## config.mk

```make
export PLATFORM = asap7
export DESIGN_NAME = seven_seg_scan_decoder
export DESIGN_NICKNAME = d
export VERILOG_FILES = /design/src/rtl/seven_seg_pkg.sv /design/src/rtl/seven_seg_pattern_decode.sv /design/src/rtl/seven_seg_scan_decoder.sv
export SDC_FILE = /design/constraint.sdc
export NUM_CORES = 1
export LEC_CHECK = 0
export ABC_AREA = 1
export BUFFER_PORTS_ARGS = -buffer_cell BUFx2_ASAP7_75t_R
export CORE_AREA = 1 1 12.7 12.9
export CORNER = BC
export DETAILED_ROUTE_END_ITERATION = 8
export DIE_AREA = 0 0 13.7 13.9
export HOLD_SLACK_MARGIN = 6.0
export PLACE_DENSITY_LB_ADDON = 0.15
export SLEW_MARGIN = 10
export SYNTH_ARGS = -nofsm -noshare
export SYNTH_HDL_FRONTEND = slang
export SYNTH_SLANG_ARGS = --single-unit
```

## constraint.sdc

```tcl
# times in ps, capacitances in fF
create_clock -name clk -period 470 [get_ports clk]
set_clock_uncertainty 5 [all_clocks]
set_input_delay 117.5 -clock clk [delete_from_list [all_inputs] [get_ports clk]]
set_output_delay 117.5 -clock clk [all_outputs]
set_load 2 [all_outputs]
```

## src/rtl/seven_seg_pkg.sv

```systemverilog
// seven_seg_pkg: segment patterns (active-low, bit6=a..bit0=g), FSM states and the blank BCD code
package seven_seg_pkg;
  localparam logic [6:0] SEG_0     = 7'b0000001;
  localparam logic [6:0] SEG_1     = 7'b1001111;
  localparam logic [6:0] SEG_2     = 7'b0010010;
  localparam logic [6:0] SEG_3     = 7'b0000110;
  localparam logic [6:0] SEG_4     = 7'b1001100;
  localparam logic [6:0] SEG_5     = 7'b0100100;
  localparam logic [6:0] SEG_6     = 7'b0100000;
  localparam logic [6:0] SEG_7     = 7'b0001111;
  localparam logic [6:0] SEG_8     = 7'b0000000;
  localparam logic [6:0] SEG_9     = 7'b0000100;
  localparam logic [6:0] SEG_BLANK = 7'b1111111;
  localparam logic [3:0] BCD_BLANK = 4'hF;
  typedef enum logic [1:0] {S_IDLE, S_SETTLE, S_CAPTURE, S_RELEASE} state_t;
endpackage

```

## src/rtl/seven_seg_pattern_decode.sv

```systemverilog
// seven_seg_pattern_decode: maps a 7-bit active-low segment pattern to BCD, flagging digit/blank
module seven_seg_pattern_decode
  import seven_seg_pkg::*;
(
  input  logic [6:0] seg,
  output logic [3:0] bcd,
  output logic       valid,
  output logic       blank
);
  always_comb begin
    bcd = seg == SEG_0 ? 4'd0 : seg == SEG_1 ? 4'd1 : seg == SEG_2 ? 4'd2 :
          seg == SEG_3 ? 4'd3 : seg == SEG_4 ? 4'd4 : seg == SEG_5 ? 4'd5 :
          seg == SEG_6 ? 4'd6 : seg == SEG_7 ? 4'd7 : seg == SEG_8 ? 4'd8 :
          seg == SEG_9 ? 4'd9 : BCD_BLANK;
    blank = seg == SEG_BLANK;
    valid = bcd != BCD_BLANK;
  end
endmodule

```

## src/rtl/seven_seg_scan_decoder.sv

```systemverilog
// seven_seg_scan_decoder: recovers filtered per-digit BCD from a multiplexed active-low
// seven-segment bus, with blank/valid flags, invalid-pattern errors and frame completion.
module seven_seg_scan_decoder
  import seven_seg_pkg::*;
#(
  parameter int NDIG         = 4,
  parameter int SETTLE       = 4,
  parameter int STABLE_SCANS = 2
) (
  input  logic              clk,
  input  logic              rst,
  input  logic [6:0]        seg_in,
  input  logic [NDIG-1:0]   an_in,
  output logic [4*NDIG-1:0] bcd_out,
  output logic [NDIG-1:0]   digit_valid,
  output logic [NDIG-1:0]   digit_blank,
  output logic              err,
  output logic [2:0]        err_digit,
  output logic              frame_done
);
  localparam int CW = $clog2(SETTLE + 1);
  localparam int MW = $clog2(STABLE_SCANS + 1);
  localparam int IW = $clog2(NDIG);
  logic [6:0] seg_s1_q, seg_s1_d, seg_s2_q, seg_s2_d, seg_p_q, seg_p_d;
  logic [NDIG-1:0] an_s1_q, an_s1_d, an_s2_q, an_s2_d, an_p_q, an_p_d, an_hold_q, an_hold_d;
  logic [NDIG-1:0] seen_q, seen_d, seen_nx, valid_q, valid_d, blank_q, blank_d, sel_oh;
  logic [NDIG-1:0][3:0] cand_q, cand_d, bcd_q, bcd_d;
  logic [NDIG-1:0][MW-1:0] mcnt_q, mcnt_d;
  logic [MW-1:0] mc;
  logic [CW-1:0] cnt_q, cnt_d;
  logic [IW-1:0] sel_idx;
  logic [3:0] dec_bcd;
  logic [2:0] err_digit_q, err_digit_d;
  logic err_q, err_d, frame_q, frame_d, one_hot, changed, dec_valid, dec_blank;
  state_t state_q, state_d;
  // Capture uses the previous-cycle synced values: those are the ones proven stable.
  seven_seg_pattern_decode u_dec (.seg(seg_p_q), .bcd(dec_bcd), .valid(dec_valid), .blank(dec_blank));
  assign one_hot = $onehot(~an_s2_q);
  assign changed = an_s2_q != an_p_q || seg_s2_q != seg_p_q;
  assign sel_oh  = ~an_p_q;
  assign bcd_out = bcd_q;
  assign digit_valid = valid_q;
  assign digit_blank = blank_q;
  assign err = err_q;
  assign err_digit = err_digit_q;
  assign frame_done = frame_q;
  always_comb begin
    sel_idx = '0;
    for (int i = 0; i < NDIG; i++) if (sel_oh[i]) sel_idx = IW'(i);
  end
  always_comb begin
    seg_s1_d = seg_in;
    seg_s2_d = seg_s1_q;
    seg_p_d  = seg_s2_q;
    an_s1_d  = an_in;
    an_s2_d  = an_s1_q;
    an_p_d   = an_s2_q;
    state_d  = state_q;
    cnt_d    = cnt_q;
    an_hold_d = an_hold_q;
    case (state_q)
      S_IDLE: begin
        state_d = one_hot ? S_SETTLE : S_IDLE;
        cnt_d   = CW'(1);
      end
      S_SETTLE: begin
        state_d = !one_hot ? S_IDLE : (!changed && cnt_q == CW'(SETTLE)) ? S_CAPTURE : S_SETTLE;
        cnt_d   = changed ? CW'(1) : cnt_q + CW'(1);
      end
      S_CAPTURE: begin
        state_d   = S_RELEASE;
        an_hold_d = an_p_q;
      end
      default: begin
        state_d = an_s2_q == an_hold_q ? S_RELEASE : one_hot ? S_SETTLE : S_IDLE;
        cnt_d   = CW'(1);
      end
    endcase
  end
  always_comb begin
    cand_d = cand_q;
    mcnt_d = mcnt_q;
    bcd_d = bcd_q;
    valid_d = valid_q;
    blank_d = blank_q;
    err_d = 1'b0;
    err_digit_d = err_digit_q;
    frame_d = 1'b0;
    seen_nx = seen_q | sel_oh;
    seen_d = seen_q;
    mc = cand_q[sel_idx] != dec_bcd ? MW'(1) :
         mcnt_q[sel_idx] == MW'(STABLE_SCANS) ? mcnt_q[sel_idx] : mcnt_q[sel_idx] + MW'(1);
    if (state_q == S_CAPTURE) begin
      frame_d = &seen_nx;
      seen_d = frame_d ? '0 : seen_nx;
      if (!dec_valid && !dec_blank) begin
        err_d = 1'b1;
        err_digit_d = 3'(sel_idx);
      end else begin
        cand_d[sel_idx] = dec_bcd;
        mcnt_d[sel_idx] = mc;
        if (mc == MW'(STABLE_SCANS)) begin
          bcd_d[sel_idx] = dec_bcd;
          valid_d[sel_idx] = dec_valid;
          blank_d[sel_idx] = dec_blank;
        end
      end
    end
  end
  always_ff @(posedge clk or posedge rst) begin
    if (rst) begin
      seg_s1_q <= '1;
      seg_s2_q <= '1;
      seg_p_q <= '1;
      an_s1_q <= '1;
      an_s2_q <= '1;
      an_p_q <= '1;
      an_hold_q <= '1;
      state_q <= S_IDLE;
      cnt_q <= '0;
      cand_q <= '1;
      mcnt_q <= '0;
      bcd_q <= '1;
      valid_q <= '0;
      blank_q <= '0;
      seen_q <= '0;
      err_q <= 1'b0;
      err_digit_q <= '0;
      frame_q <= 1'b0;
    end else begin
      seg_s1_q <= seg_s1_d;
      seg_s2_q <= seg_s2_d;
      seg_p_q <= seg_p_d;
      an_s1_q <= an_s1_d;
      an_s2_q <= an_s2_d;
      an_p_q <= an_p_d;
      an_hold_q <= an_hold_d;
      state_q <= state_d;
      cnt_q <= cnt_d;
      cand_q <= cand_d;
      mcnt_q <= mcnt_d;
      bcd_q <= bcd_d;
      valid_q <= valid_d;
      blank_q <= blank_d;
      seen_q <= seen_d;
      err_q <= err_d;
      err_digit_q <= err_digit_d;
      frame_q <= frame_d;
    end
  end
endmodule

```

==> impl_results.md, run 1 <==
* WS Path Type: flip-flop to flip-flop
* Drt drc at 0
* Overflow left after global routing at 0
* Routability cong. at 0.544
* Fillers at 739
* Max-cap violations at 0
* Tightest Pin Transition at 147 ps
* Hold_buf cts at 0
* RSZ-0062 raised after global routing: false
* Leak at 43.1 nW
* Largest area contributor in the netlist: DFFASRHQNx1
* Clock transition at path regs at 22 ps
* CTS tree: built
* Final period util at 0.767
* Power per cell area at 5220 mW/mm^2
* Die ar. at 190 um^2
* Detail Route Antenna Nets at 0
* Primary FF master, synth: DFFASRHQNx1
* Port Buffers at 40
* Routed WL at 1320 um
* Initial drt markers at 113
* CP Launch Type: flip-flop
* Clock root cell: BUFx4
* Avg Inst Size Synth at 0.148 um^2
* Share of the synthesized area in the top cell type at 0.459
* Yosys reg bits at 98
* Setup slack at placement at 116 ps
* Synth Cell Area at 81.0 um^2
* Final Max Slew Viols at 0
* Post-synth ARST share at 1.00
* Tot Pwr at 0.470 mW
* Core Region at 135 um^2
* Fin crit period at 360 ps
* CP Capture Type: flip-flop
* Largest net degree at the start of global routing at 73
* Hpwl dp at 1010 um
* GRT Total Usage at 0.0894
* Worst Hold Class: flip-flop to flip-flop
* Sum Neg Setup Slack at 0 ps
* CTS Buffer Depth at 2
* Max Freq at 2.77 GHz
* Post_cts resized at 0
* Antenna fix cells at 0
* Worst-Skew Late Latency at 50 ps
* Total Nets Final at 686
* Final setup violation count at 0
* Chip Height at 13.9 um
* Sequential fraction of the synthesis area at 0.459
* Ranking of synthesized cells by area: DFFASRHQNx1 46%, NAND2x1 7.5%, OAI21x1 6.6%
* Ys Warns at 1
* Yosys cell types at 37
* Die width at 13.7 um
* Row cnt at 43
* Status: finished, final reports clean
* Setup bufs post-CTS at 0
* Mapped Cells at 547
* Relative slew slack at 0.540
* IO Count at 42
* Crit path DAT at 391 ps
* Max VDD drop at 1.95 mV
* Via Count at 4873
* Setup WS post-layout at 110 ps
* DR pass1 iterations at 2
* Data required, critical path at 501 ps
* CP Max Fanout at 28
* Via density at 6.38
* Layout cell share with drive strength beyond 1 at 0.198
* CTS H-tree lvls at 3
* Synth top cells by count: 98 x DFFASRHQNx1, 92 x INVx1, 69 x NAND2x1
* Most frequent cell after synthesis: DFFASRHQNx1
* Number of global-route vias before repair at 4570
* Final Hold Fails at 0
* CTS Sinks at 98
* Num CTS Buffers at 9
* WL/cell at 1.73 um
* Area growth syn-to-layout at 11.2%
* Global-route wire length before repair at 2220 um
* Initial Util at 0.598
==> final timing paths <==
kind	end	slack [ps]	from	cells after the start
setup / recovery	bcd_out[13]	110	an_p_q[3]	10
hold reg to reg	seg_p_d[4]	25	seg_s1_q[4]	1
min in group asynchronous	frame_done	74	rst	2
max in group asynchronous	cand_q[1]	261	rst	3
setup reg to reg	bcd_out[13]	110	an_p_q[3]	10
hold / removal	seg_p_d[4]	25	seg_s1_q[4]	1
==> critical path, cell delays in order, from the launching register on <==
cell and delay, ps:
DFFASRHQNx1 93, AOI21x1 62, AO21x1 23, AOI21x1 11, INVx1 12, OAI21x1 12
NAND2x1 12, NAND2x1 12, NOR3x2 54, NAND2x1 16, NAND2x1 14
==> kinds of logic (layout without fill, tap and decap cells) <==
| family | Yosys count | count (layout) | synth area share |
|---|---|---|---|
| and+or+nand+nor | 191 | 191 | 0.254 |
| buffers and inverters | 126 | 160 | 0.0929 |
| AOI/OAI and AO/OA | 108 | 108 | 0.150 |
| DFF | 98 | 98 | 0.459 |
| xor gates and xnor gates | 22 | 22 | 0.0435 |
| other | 2 | 99 | 0.00108 |
==> power by group <==
part           leakage, nW  internal, mW  switching, mW
Clock                 1.45        0.0813          0.110
Sequential            10.4         0.201         0.0108
Combinational         31.2        0.0232         0.0435
==> routing by layer <==
| layer | wire [um] | vias to the layer above | global-route usage |
|---|---|---|---|
| M6 | 0 | 0 | 0 |
| M2 | 468 | 2779 | 0.196 |
| M5 | 30 | 0 | 0.0261 |
| M7 | 0 | - | 0 |
| M4 | 93 | 34 | 0.0197 |
| M3 | 728 | 203 | 0.194 |
| M1 | - | 1857 | - |
==> through the flow <==
step | cells | hold WS, ps | utilization | instance area, um^2
after floorplan | 644 | 25.8 | - | 85.3
after global placement | 748 | 25.9 | 0.650 | 88.1
after detailed placement | 748 | 26.3 | 0.650 | 88.1
after CTS | 764 | 25.3 | 0.665 | 90.1
after global routing | 764 | 26.7 | 0.665 | 90.1
final | 764 | 25.1 | 0.665 | 90.1
==> registers in the layout (all words and copies together), names as in the netlist, 7 cells and up <==
name and flops:
seg_p_q 7, seg_p_d 7, seg_s1_q 7, mcnt_q 8, cand_q 16, bcd_out 16
==> placed cells by master, fill, tap and decap left out <==
cell	n
OA211x2	1
NAND2x1	69
TIELOx1	1
NOR2x1	38
AND5x1	2
DFFASRHQNx1	98
OAI21x1	46
INVx2	8
AND2x4	1
NAND2x2	10
CKINVDCx5p33	1
BUFx4	9
NOR3x1	1
AO21x1	27
NOR2x2	11
BUFx8	3
AOI21x1	11
XOR2x2	14
TIEHIx1	98
AND4x1	5
BUFx6f	1
XNOR2x2	8
BUFx2	40
AOI22x1	14
OR2x2	1
AND3x1	14
NAND3x2	1
NAND3x1	24
INVx5	3
NOR3x2	2
OR4x1	2
INVx1	91
AO22x1	1
OA21x2	6
INVx3	4
AND2x2	10
AO32x1	2
==> cell type report <==
| class | instances | area [um^2] | area share |
|---|---|---|---|
| inverter | 103 | 4.77 | 0.0529 |
| tap | 86 | 2.51 | 0.0278 |
| tie | 99 | 4.33 | 0.0481 |
| sequential | 98 | 37.1 | 0.412 |
| multi-input combinational | 321 | 36.3 | 0.402 |
| clock buffer | 12 | 1.44 | 0.0160 |
| clock inverter | 4 | 0.598 | 0.00663 |
| timing repair buffer | 41 | 3.06 | 0.0340 |
(Power assumes the default switching activity.)
==> inputs of run 2 (changes only) <==
==> constraint.sdc (replaced) <==
# times in ps, capacitances in fF
create_clock -name clk -period 373 [get_ports clk]
set_clock_uncertainty 5 [all_clocks]
set_input_delay 93.25 -clock clk [delete_from_list [all_inputs] [get_ports clk]]
set_output_delay 93.25 -clock clk [all_outputs]
set_load 2 [all_outputs]
==> impl_results.md, run 2 (synthesis results as in run 1) <==
* Fillers at 692 (was 739)
* Slowest CP cell: DFFASRHQNx1 (unchanged)
* Antenna fix cells at 0 (unchanged)
* Hold_buf cts at 0 (unchanged)
* Worst Hold Class: flip-flop to flip-flop (unchanged)
* Post_cts resized at 0 (unchanged)
* Final core occ at 0.675 (was 0.665)
* Detail Route Antenna Nets at 0 (unchanged)
* RR Startpoint: seg_p_q[1] (was an_p_q[3])
* Row cnt at 43 (unchanged)
* Leak at 44.5 nW (was 43.1 nW)
* CP Launch Type: flip-flop (unchanged)
* Port Buffers at 40 (unchanged)
* Core Region at 135 um^2 (unchanged)
* GRT Total Usage at 0.0906 (was 0.0894)
* Setup bufs post-CTS at 0 (unchanged)
* DR pass1 iterations at 4 (was 2)
* Max-cap violations at 0 (unchanged)
* RSZ-0062 raised after global routing: false (unchanged)
* Routability cong. at 0.552 (was 0.544)
* Most frequent cells in the layout: 98 x DFFASRHQNx1, 98 x TIEHIx1, 91 x INVx1 (unchanged)
* Tot Pwr at 0.618 mW (was 0.470 mW)
* CP Capture Type: flip-flop (unchanged)
* Final period util at 0.856 (was 0.767)
* Max VDD drop at 3.37 mV (was 1.95 mV)
* Most frequent CP cell: NAND2x2 (was NAND2x1)
* Drt drc at 0 (unchanged)
* WS Path Type: flip-flop to flip-flop (unchanged)
* Crit-path cells: NAND2x2, NOR2x2, NAND2x1, NAND2x2, NOR2x1, NAND2x2, NOR2x2, NAND2x2, AND2x2, INVx1, OAI21x1, NAND2x1 (was AOI21x1, AO21x1, AOI21x1, INVx1, OAI21x1, NAND2x1, NAND2x1, NOR3x2, NAND2x1, NAND2x1)
* IO Count at 42 (unchanged)
* Hpwl dp at 1030 um (was 1010 um)
* Final Max Slew Viols at 0 (unchanged)
* Worst-Skew Late Latency at 50 ps (about the same)
* Area growth syn-to-layout at 12.8% (was 11.2%)
* Relative slew slack at 0.495 (was 0.540)
* Initial Util at 0.598 (unchanged)
* Die ar. at 190 um^2 (unchanged)
* R2R Path End: digit_blank[3] (was bcd_out[13])
* Num CTS Buffers at 9 (unchanged)
* Worst hold slack at 23.9 ps (was 25.1 ps)
* Routed WL at 1330 um (was 1320 um)
* Number of global-route vias before repair at 4688 (was 4570)
* Tightest Pin Transition at 162 ps (was 147 ps)
* Final Hold Fails at 0 (unchanged)
* Largest stage delay, worst path at 71 ps (was 93 ps)
* CP Max Fanout at 13 (was 28)
* R2r setup slk at 54 ps (was 110 ps)
* Via Count at 4851 (was 4873)
* Setup crit start: seg_p_q[1] (was an_p_q[3])
* Fin crit period at 319 ps (was 360 ps)
* Global-route wire length before repair at 2240 um (was 2220 um)
* Largest net degree at the start of global routing at 49 (was 73)
* CTS Sinks at 98 (unchanged)
* Layout cell share with drive strength beyond 1 at 0.208 (was 0.198)
* Via density at 6.28 (was 6.38)
* Clock transition at path regs at 21 ps (was 22 ps)
* CTS Buffer Depth at 2 (unchanged)
* WL/cell at 1.72 um (was 1.73 um)
* Die width at 13.7 um (unchanged)
* Status: finished, final reports clean (unchanged)
* Sum Neg Setup Slack at 0 ps (unchanged)
* CTS tree: built (unchanged)
* CP endpoint: digit_blank[3] (was bcd_out[13])
* Final setup violation count at 0 (unchanged)
* Overflow left after global routing at 0 (unchanged)
* Initial drt markers at 124 (was 113)
* Clock root cell: BUFx4 (unchanged)
* Crit path DAT at 351 ps (was 391 ps)
* CTS H-tree lvls at 3 (unchanged)
* Total Nets Final at 695 (was 686)
* Power per cell area at 6760 mW/mm^2 (was 5220 mW/mm^2)
* Data required, critical path at 405 ps (was 501 ps)
* Max Freq at 3.13 GHz (was 2.77 GHz)
* Reg2reg path depth at 12 (was 10)
* Chip Height at 13.9 um (unchanged)
-- run 2: changes by cell type in the layout (fill, tap and decap cells not counted), sizes merged --
cell | previous run | this run
INV | 106 | 105
BUF | 53 | 63
-- run 2: cell type report --
class	count	area, um^2	area share
clock buffers	13	1.79	0.0196
clock inverters	3	0.496	0.00542
inverters	103	4.77	0.0522
multi-input cells	321	36.3	0.397
flip-flops and latches	98	37.1	0.407
well taps	86	2.51	0.0274
tie cells	99	4.33	0.0474
repair buffers	50	4.08	0.0447
-- run 2: critical path, delay by kind of cell (launching register included) --
family	cells	cell delay, ps
flops	1	71
buf+inv	1	42
compound gates	1	13
simple gates	10	171
-- run 2: routing by layer --
| metal | up-vias | wire, um | GRT usage |
|---|---|---|---|
| M7 | - | 0 | 0 |
| M6 | 0 | 0 | 0 |
| M5 | 0 | 36 | 0.0291 |
| M4 | 38 | 109 | 0.0209 |
| M3 | 244 | 726 | 0.199 |
| M2 | 2695 | 454 | 0.192 |
| M1 | 1874 | - | - |
-- run 2: worst min path at each step --
stage | start | endpoint | slack, ps | depth (start not counted)
finish | seg_s1_q[4] | seg_p_d[4] | 24 | 1
global route | seg_s1_q[4] | seg_p_d[4] | 26 | 1
CTS | seg_s1_q[4] | seg_p_d[4] | 24 | 1
detailed placement | an_s1_q[3] | an_p_d[3] | 26 | 1
global placement | seg_s1_q[4] | seg_p_d[4] | 26 | 1
floorplan | an_s1_q[0] | an_p_d[0] | 26 | 1
-- run 2: metrics by stage --
| step | cells | area [um^2] | worst slack, ps |
|---|---|---|---|
| CTS | 773 | 91.4 | 54.5 |
| global route | 773 | 91.4 | 38.0 |
| detailed placement | 757 | 89.1 | 57.2 |
| global placement | 757 | 89.1 | 59.6 |
| finish | 773 | 91.4 | 53.8 |
| floorplan | 644 | 85.3 | 99.2 |
-- run 2: report_power, final --
part / internal (mW) / switching [mW] / leakage [nW]
logic: 0.0302 / 0.0573 / 32.4
registers: 0.253 / 0.0117 / 10.4
clock network: 0.130 / 0.135 / 1.75
total: 0.414 / 0.204 / 44.5
==> inputs of run 3 (changes only) <==
--- a/config.mk
+++ b/config.mk
@@ -13,6 +13,7 @@
 export DIE_AREA = 0 0 13.7 13.9
 export HOLD_SLACK_MARGIN = 6.0
 export PLACE_DENSITY_LB_ADDON = 0.15
+export RECOVER_POWER = 100
 export SLEW_MARGIN = 10
 export SYNTH_ARGS = -nofsm -noshare
 export SYNTH_HDL_FRONTEND = slang
==> impl_results.md, run 3 (synthesis results as in run 1) <==
* Status: complete, but fails checks (was finished, final reports clean)
* Failing checks: capacitance limit, slew limit
* Total Nets Final at 695 (unchanged)
* Leak at 43.7 nW (was 44.5 nW)
* Largest stage delay, worst path at 68 ps (was 71 ps)
* Comb pwr share at 0.139 (was 0.142)
* Clock power frac at 0.430 (was 0.429)
* CTS tree: built (unchanged)
* Core Region at 135 um^2 (unchanged)
* Global-route wire length before repair at 2240 um (unchanged)
* Drt drc at 0 (unchanged)
* CTS Buffer Depth at 2 (unchanged)
* Die ar. at 190 um^2 (unchanged)
* IO Count at 42 (unchanged)
* CP bufs+invs at 1 (unchanged)
* Relative slew slack at -0.178 (was 0.495)
* Hold EP: seg_p_d[4] (unchanged)
* Layout cell share with drive strength beyond 1 at 0.202 (was 0.208)
* Fin crit period at 337 ps (was 319 ps)
* Area of the multi-input gates at 36.1 um^2 (was 36.3 um^2)
* WL/cell at 1.72 um (about the same)
* Via Count at 4878 (was 4851)
* Clock root cell: BUFx4 (unchanged)
* Final setup violation count at 0 (unchanged)
* Max VDD drop at 3.37 mV (about the same)
* Final period util at 0.903 (was 0.856)
* Switch share at 0.330 (about the same)
* R2r setup slk at 36 ps (was 54 ps)
* Final core occ at 0.671 (was 0.675)
* Hold Crit Start: seg_s1_q[4] (unchanged)
* Num CTS Buffers at 9 (unchanged)
* Crit-path cells: NAND2x1, NOR2x2, NAND2x1, NAND2x2, NOR2x1, NAND2x2, NOR2x2, NAND2x2, AND2x2, INVx2, OAI21x1, NAND2x1 (was NAND2x2, NOR2x2, NAND2x1, NAND2x2, NOR2x1, NAND2x2, NOR2x2, NAND2x2, AND2x2, INVx1, OAI21x1, NAND2x1)
* CP Launch Type: flip-flop (unchanged)
* Worst hold slack at 23.7 ps (was 23.9 ps)
* Routability cong. at 0.552 (unchanged)
* Clock transition at path regs at 21 ps (about the same)
* Seq pwr share at 0.430 (was 0.429)
* Setup bufs post-CTS at 0 (unchanged)
* RSZ-0062 raised after global routing: false (unchanged)
* R2R Path End: bcd_out[9] (was digit_blank[3])
* Routed WL at 1330 um (about the same)
* Antenna fix cells at 0 (unchanged)
* Via density at 6.31 (was 6.28)
* CP Max Fanout at 15 (was 13)
* Die width at 13.7 um (unchanged)
* DR WL M3 at 724 um (was 726 um)
* Final Hold Fails at 0 (unchanged)
* Register area at 37.1 um^2 (unchanged)
* Tightest Pin Transition at 377 ps (was 162 ps)
* WS Path Type: flip-flop to flip-flop (unchanged)
* CP top delay family: simple AND/OR/NAND/NOR gates (unchanged)
* Hpwl dp at 1030 um (unchanged)
* Worst-Skew Late Latency at 49 ps (was 50 ps)
* Slowest CP cell: DFFASRHQNx1 (unchanged)
* CTS Sinks at 98 (unchanged)
* Chip Height at 13.9 um (unchanged)
* GRT Total Usage at 0.0906 (unchanged)
* Fillers at 698 (was 692)
* Int Power at 0.413 mW (was 0.414 mW)
* DR pass1 iterations at 4 (unchanged)
* Detail Route Antenna Nets at 0 (unchanged)
* NetSw at 0.203 mW (was 0.204 mW)
* Area growth syn-to-layout at 12.1% (was 12.8%)
* M2 WL at 451 um (was 454 um)
* RR Startpoint: seg_p_q[1] (unchanged)
* Reg2reg path depth at 12 (unchanged)
* Initial drt markers at 121 (was 124)
* WL M4 at 115 um (was 109 um)
* Largest net degree at the start of global routing at 49 (unchanged)
* CTS H-tree lvls at 3 (unchanged)
* Final Max Slew Viols at 49 (was 0)
* Initial Util at 0.598 (unchanged)
* Hold_buf cts at 0 (unchanged)
* Row cnt at 43 (unchanged)
* Crit path DAT at 368 ps (was 351 ps)
* Number of global-route vias before repair at 4688 (unchanged)
* WHS Path Cells at 1 (unchanged)
* Power per cell area at 6780 mW/mm^2 (was 6760 mW/mm^2)
* Tot Pwr at 0.616 mW (was 0.618 mW)
* Max Freq at 2.97 GHz (was 3.13 GHz)
* Most frequent cells in the layout: 98 x DFFASRHQNx1, 98 x TIEHIx1, 93 x INVx1 (was 98 x DFFASRHQNx1, 98 x TIEHIx1, 91 x INVx1)
* Port Buffers at 40 (unchanged)
* Sum Neg Setup Slack at 0 ps (unchanged)
* Post_cts resized at 0 (unchanged)
* Max-cap violations at 1 (was 0)
* CP Capture Type: flip-flop (unchanged)
* Data required, critical path at 405 ps (about the same)
* Overflow left after global routing at 0 (unchanged)
* Worst Hold Class: flip-flop to flip-flop (unchanged)
run 3: worst max-delay path by stage:
| stage | from | to | slack, ps | cells past startpoint |
|---|---|---|---|---|
| final | seg_p_q[1] | bcd_out[9] | 36 | 12 |
| after global routing | seg_p_q[1] | bcd_out[2] | 20 | 11 |
| after CTS | seg_p_q[1] | bcd_out[7] | 55 | 11 |
| after detailed placement | seg_p_q[1] | bcd_out[7] | 57 | 11 |
| after global placement | seg_p_q[1] | digit_blank[2] | 60 | 11 |
| after floorplan | seg_p_q[3] | bcd_out[12] | 99 | 12 |
run 3: power groups by stage:
stage               combinational, mW  clock, mW  sequential [mW]
floorplan                      0.0850          0            0.267
global placement               0.0862          0            0.273
detailed placement             0.0871          0            0.273
CTS                            0.0872      0.269            0.265
global route                   0.0909      0.280            0.265
finish                         0.0858      0.265            0.265
run 3: worst reg2reg max path, stage delays in order, from the launching register on:
cell         delay (ps)
DFFASRHQNx1          68
NAND2x1              39
NOR2x2               18
NAND2x1              19
NAND2x2              13
NOR2x1               18
NAND2x2              11
NOR2x2               11
NAND2x2              16
AND2x2               44
INVx2                37
OAI21x1              12
NAND2x1              14
run 3: cell type report:
class | count | share of cell area
multi-input cells | 321 | 0.397
flip-flops and latches | 98 | 0.409
clock inverters | 3 | 0.00546
clock buffers | 13 | 0.0197
well taps | 86 | 0.0276
inverters | 103 | 0.0520
repair buffers | 50 | 0.0413
tie cells | 99 | 0.0477
run 3: layer usage:
layer  share of wire  global-route usage  up-vias
M7                 0                   0        -
M6                 0                   0        0
M5             0.028              0.0291        0
M4             0.087              0.0209       40
M3              0.54               0.199      259
M2              0.34               0.192     2705
M1                 -                   -     1874
run 3: metrics by stage:
step / cells / area (um^2) / setup WS [ps]
5_1_grt: 773 / 90.8 / 20.0
6_report: 773 / 90.8 / 36.3
2_1_floorplan: 644 / 85.3 / 99.2
3_3_place_gp: 757 / 89.1 / 59.6
3_5_place_dp: 757 / 89.1 / 57.2
4_1_cts: 773 / 91.4 / 54.5
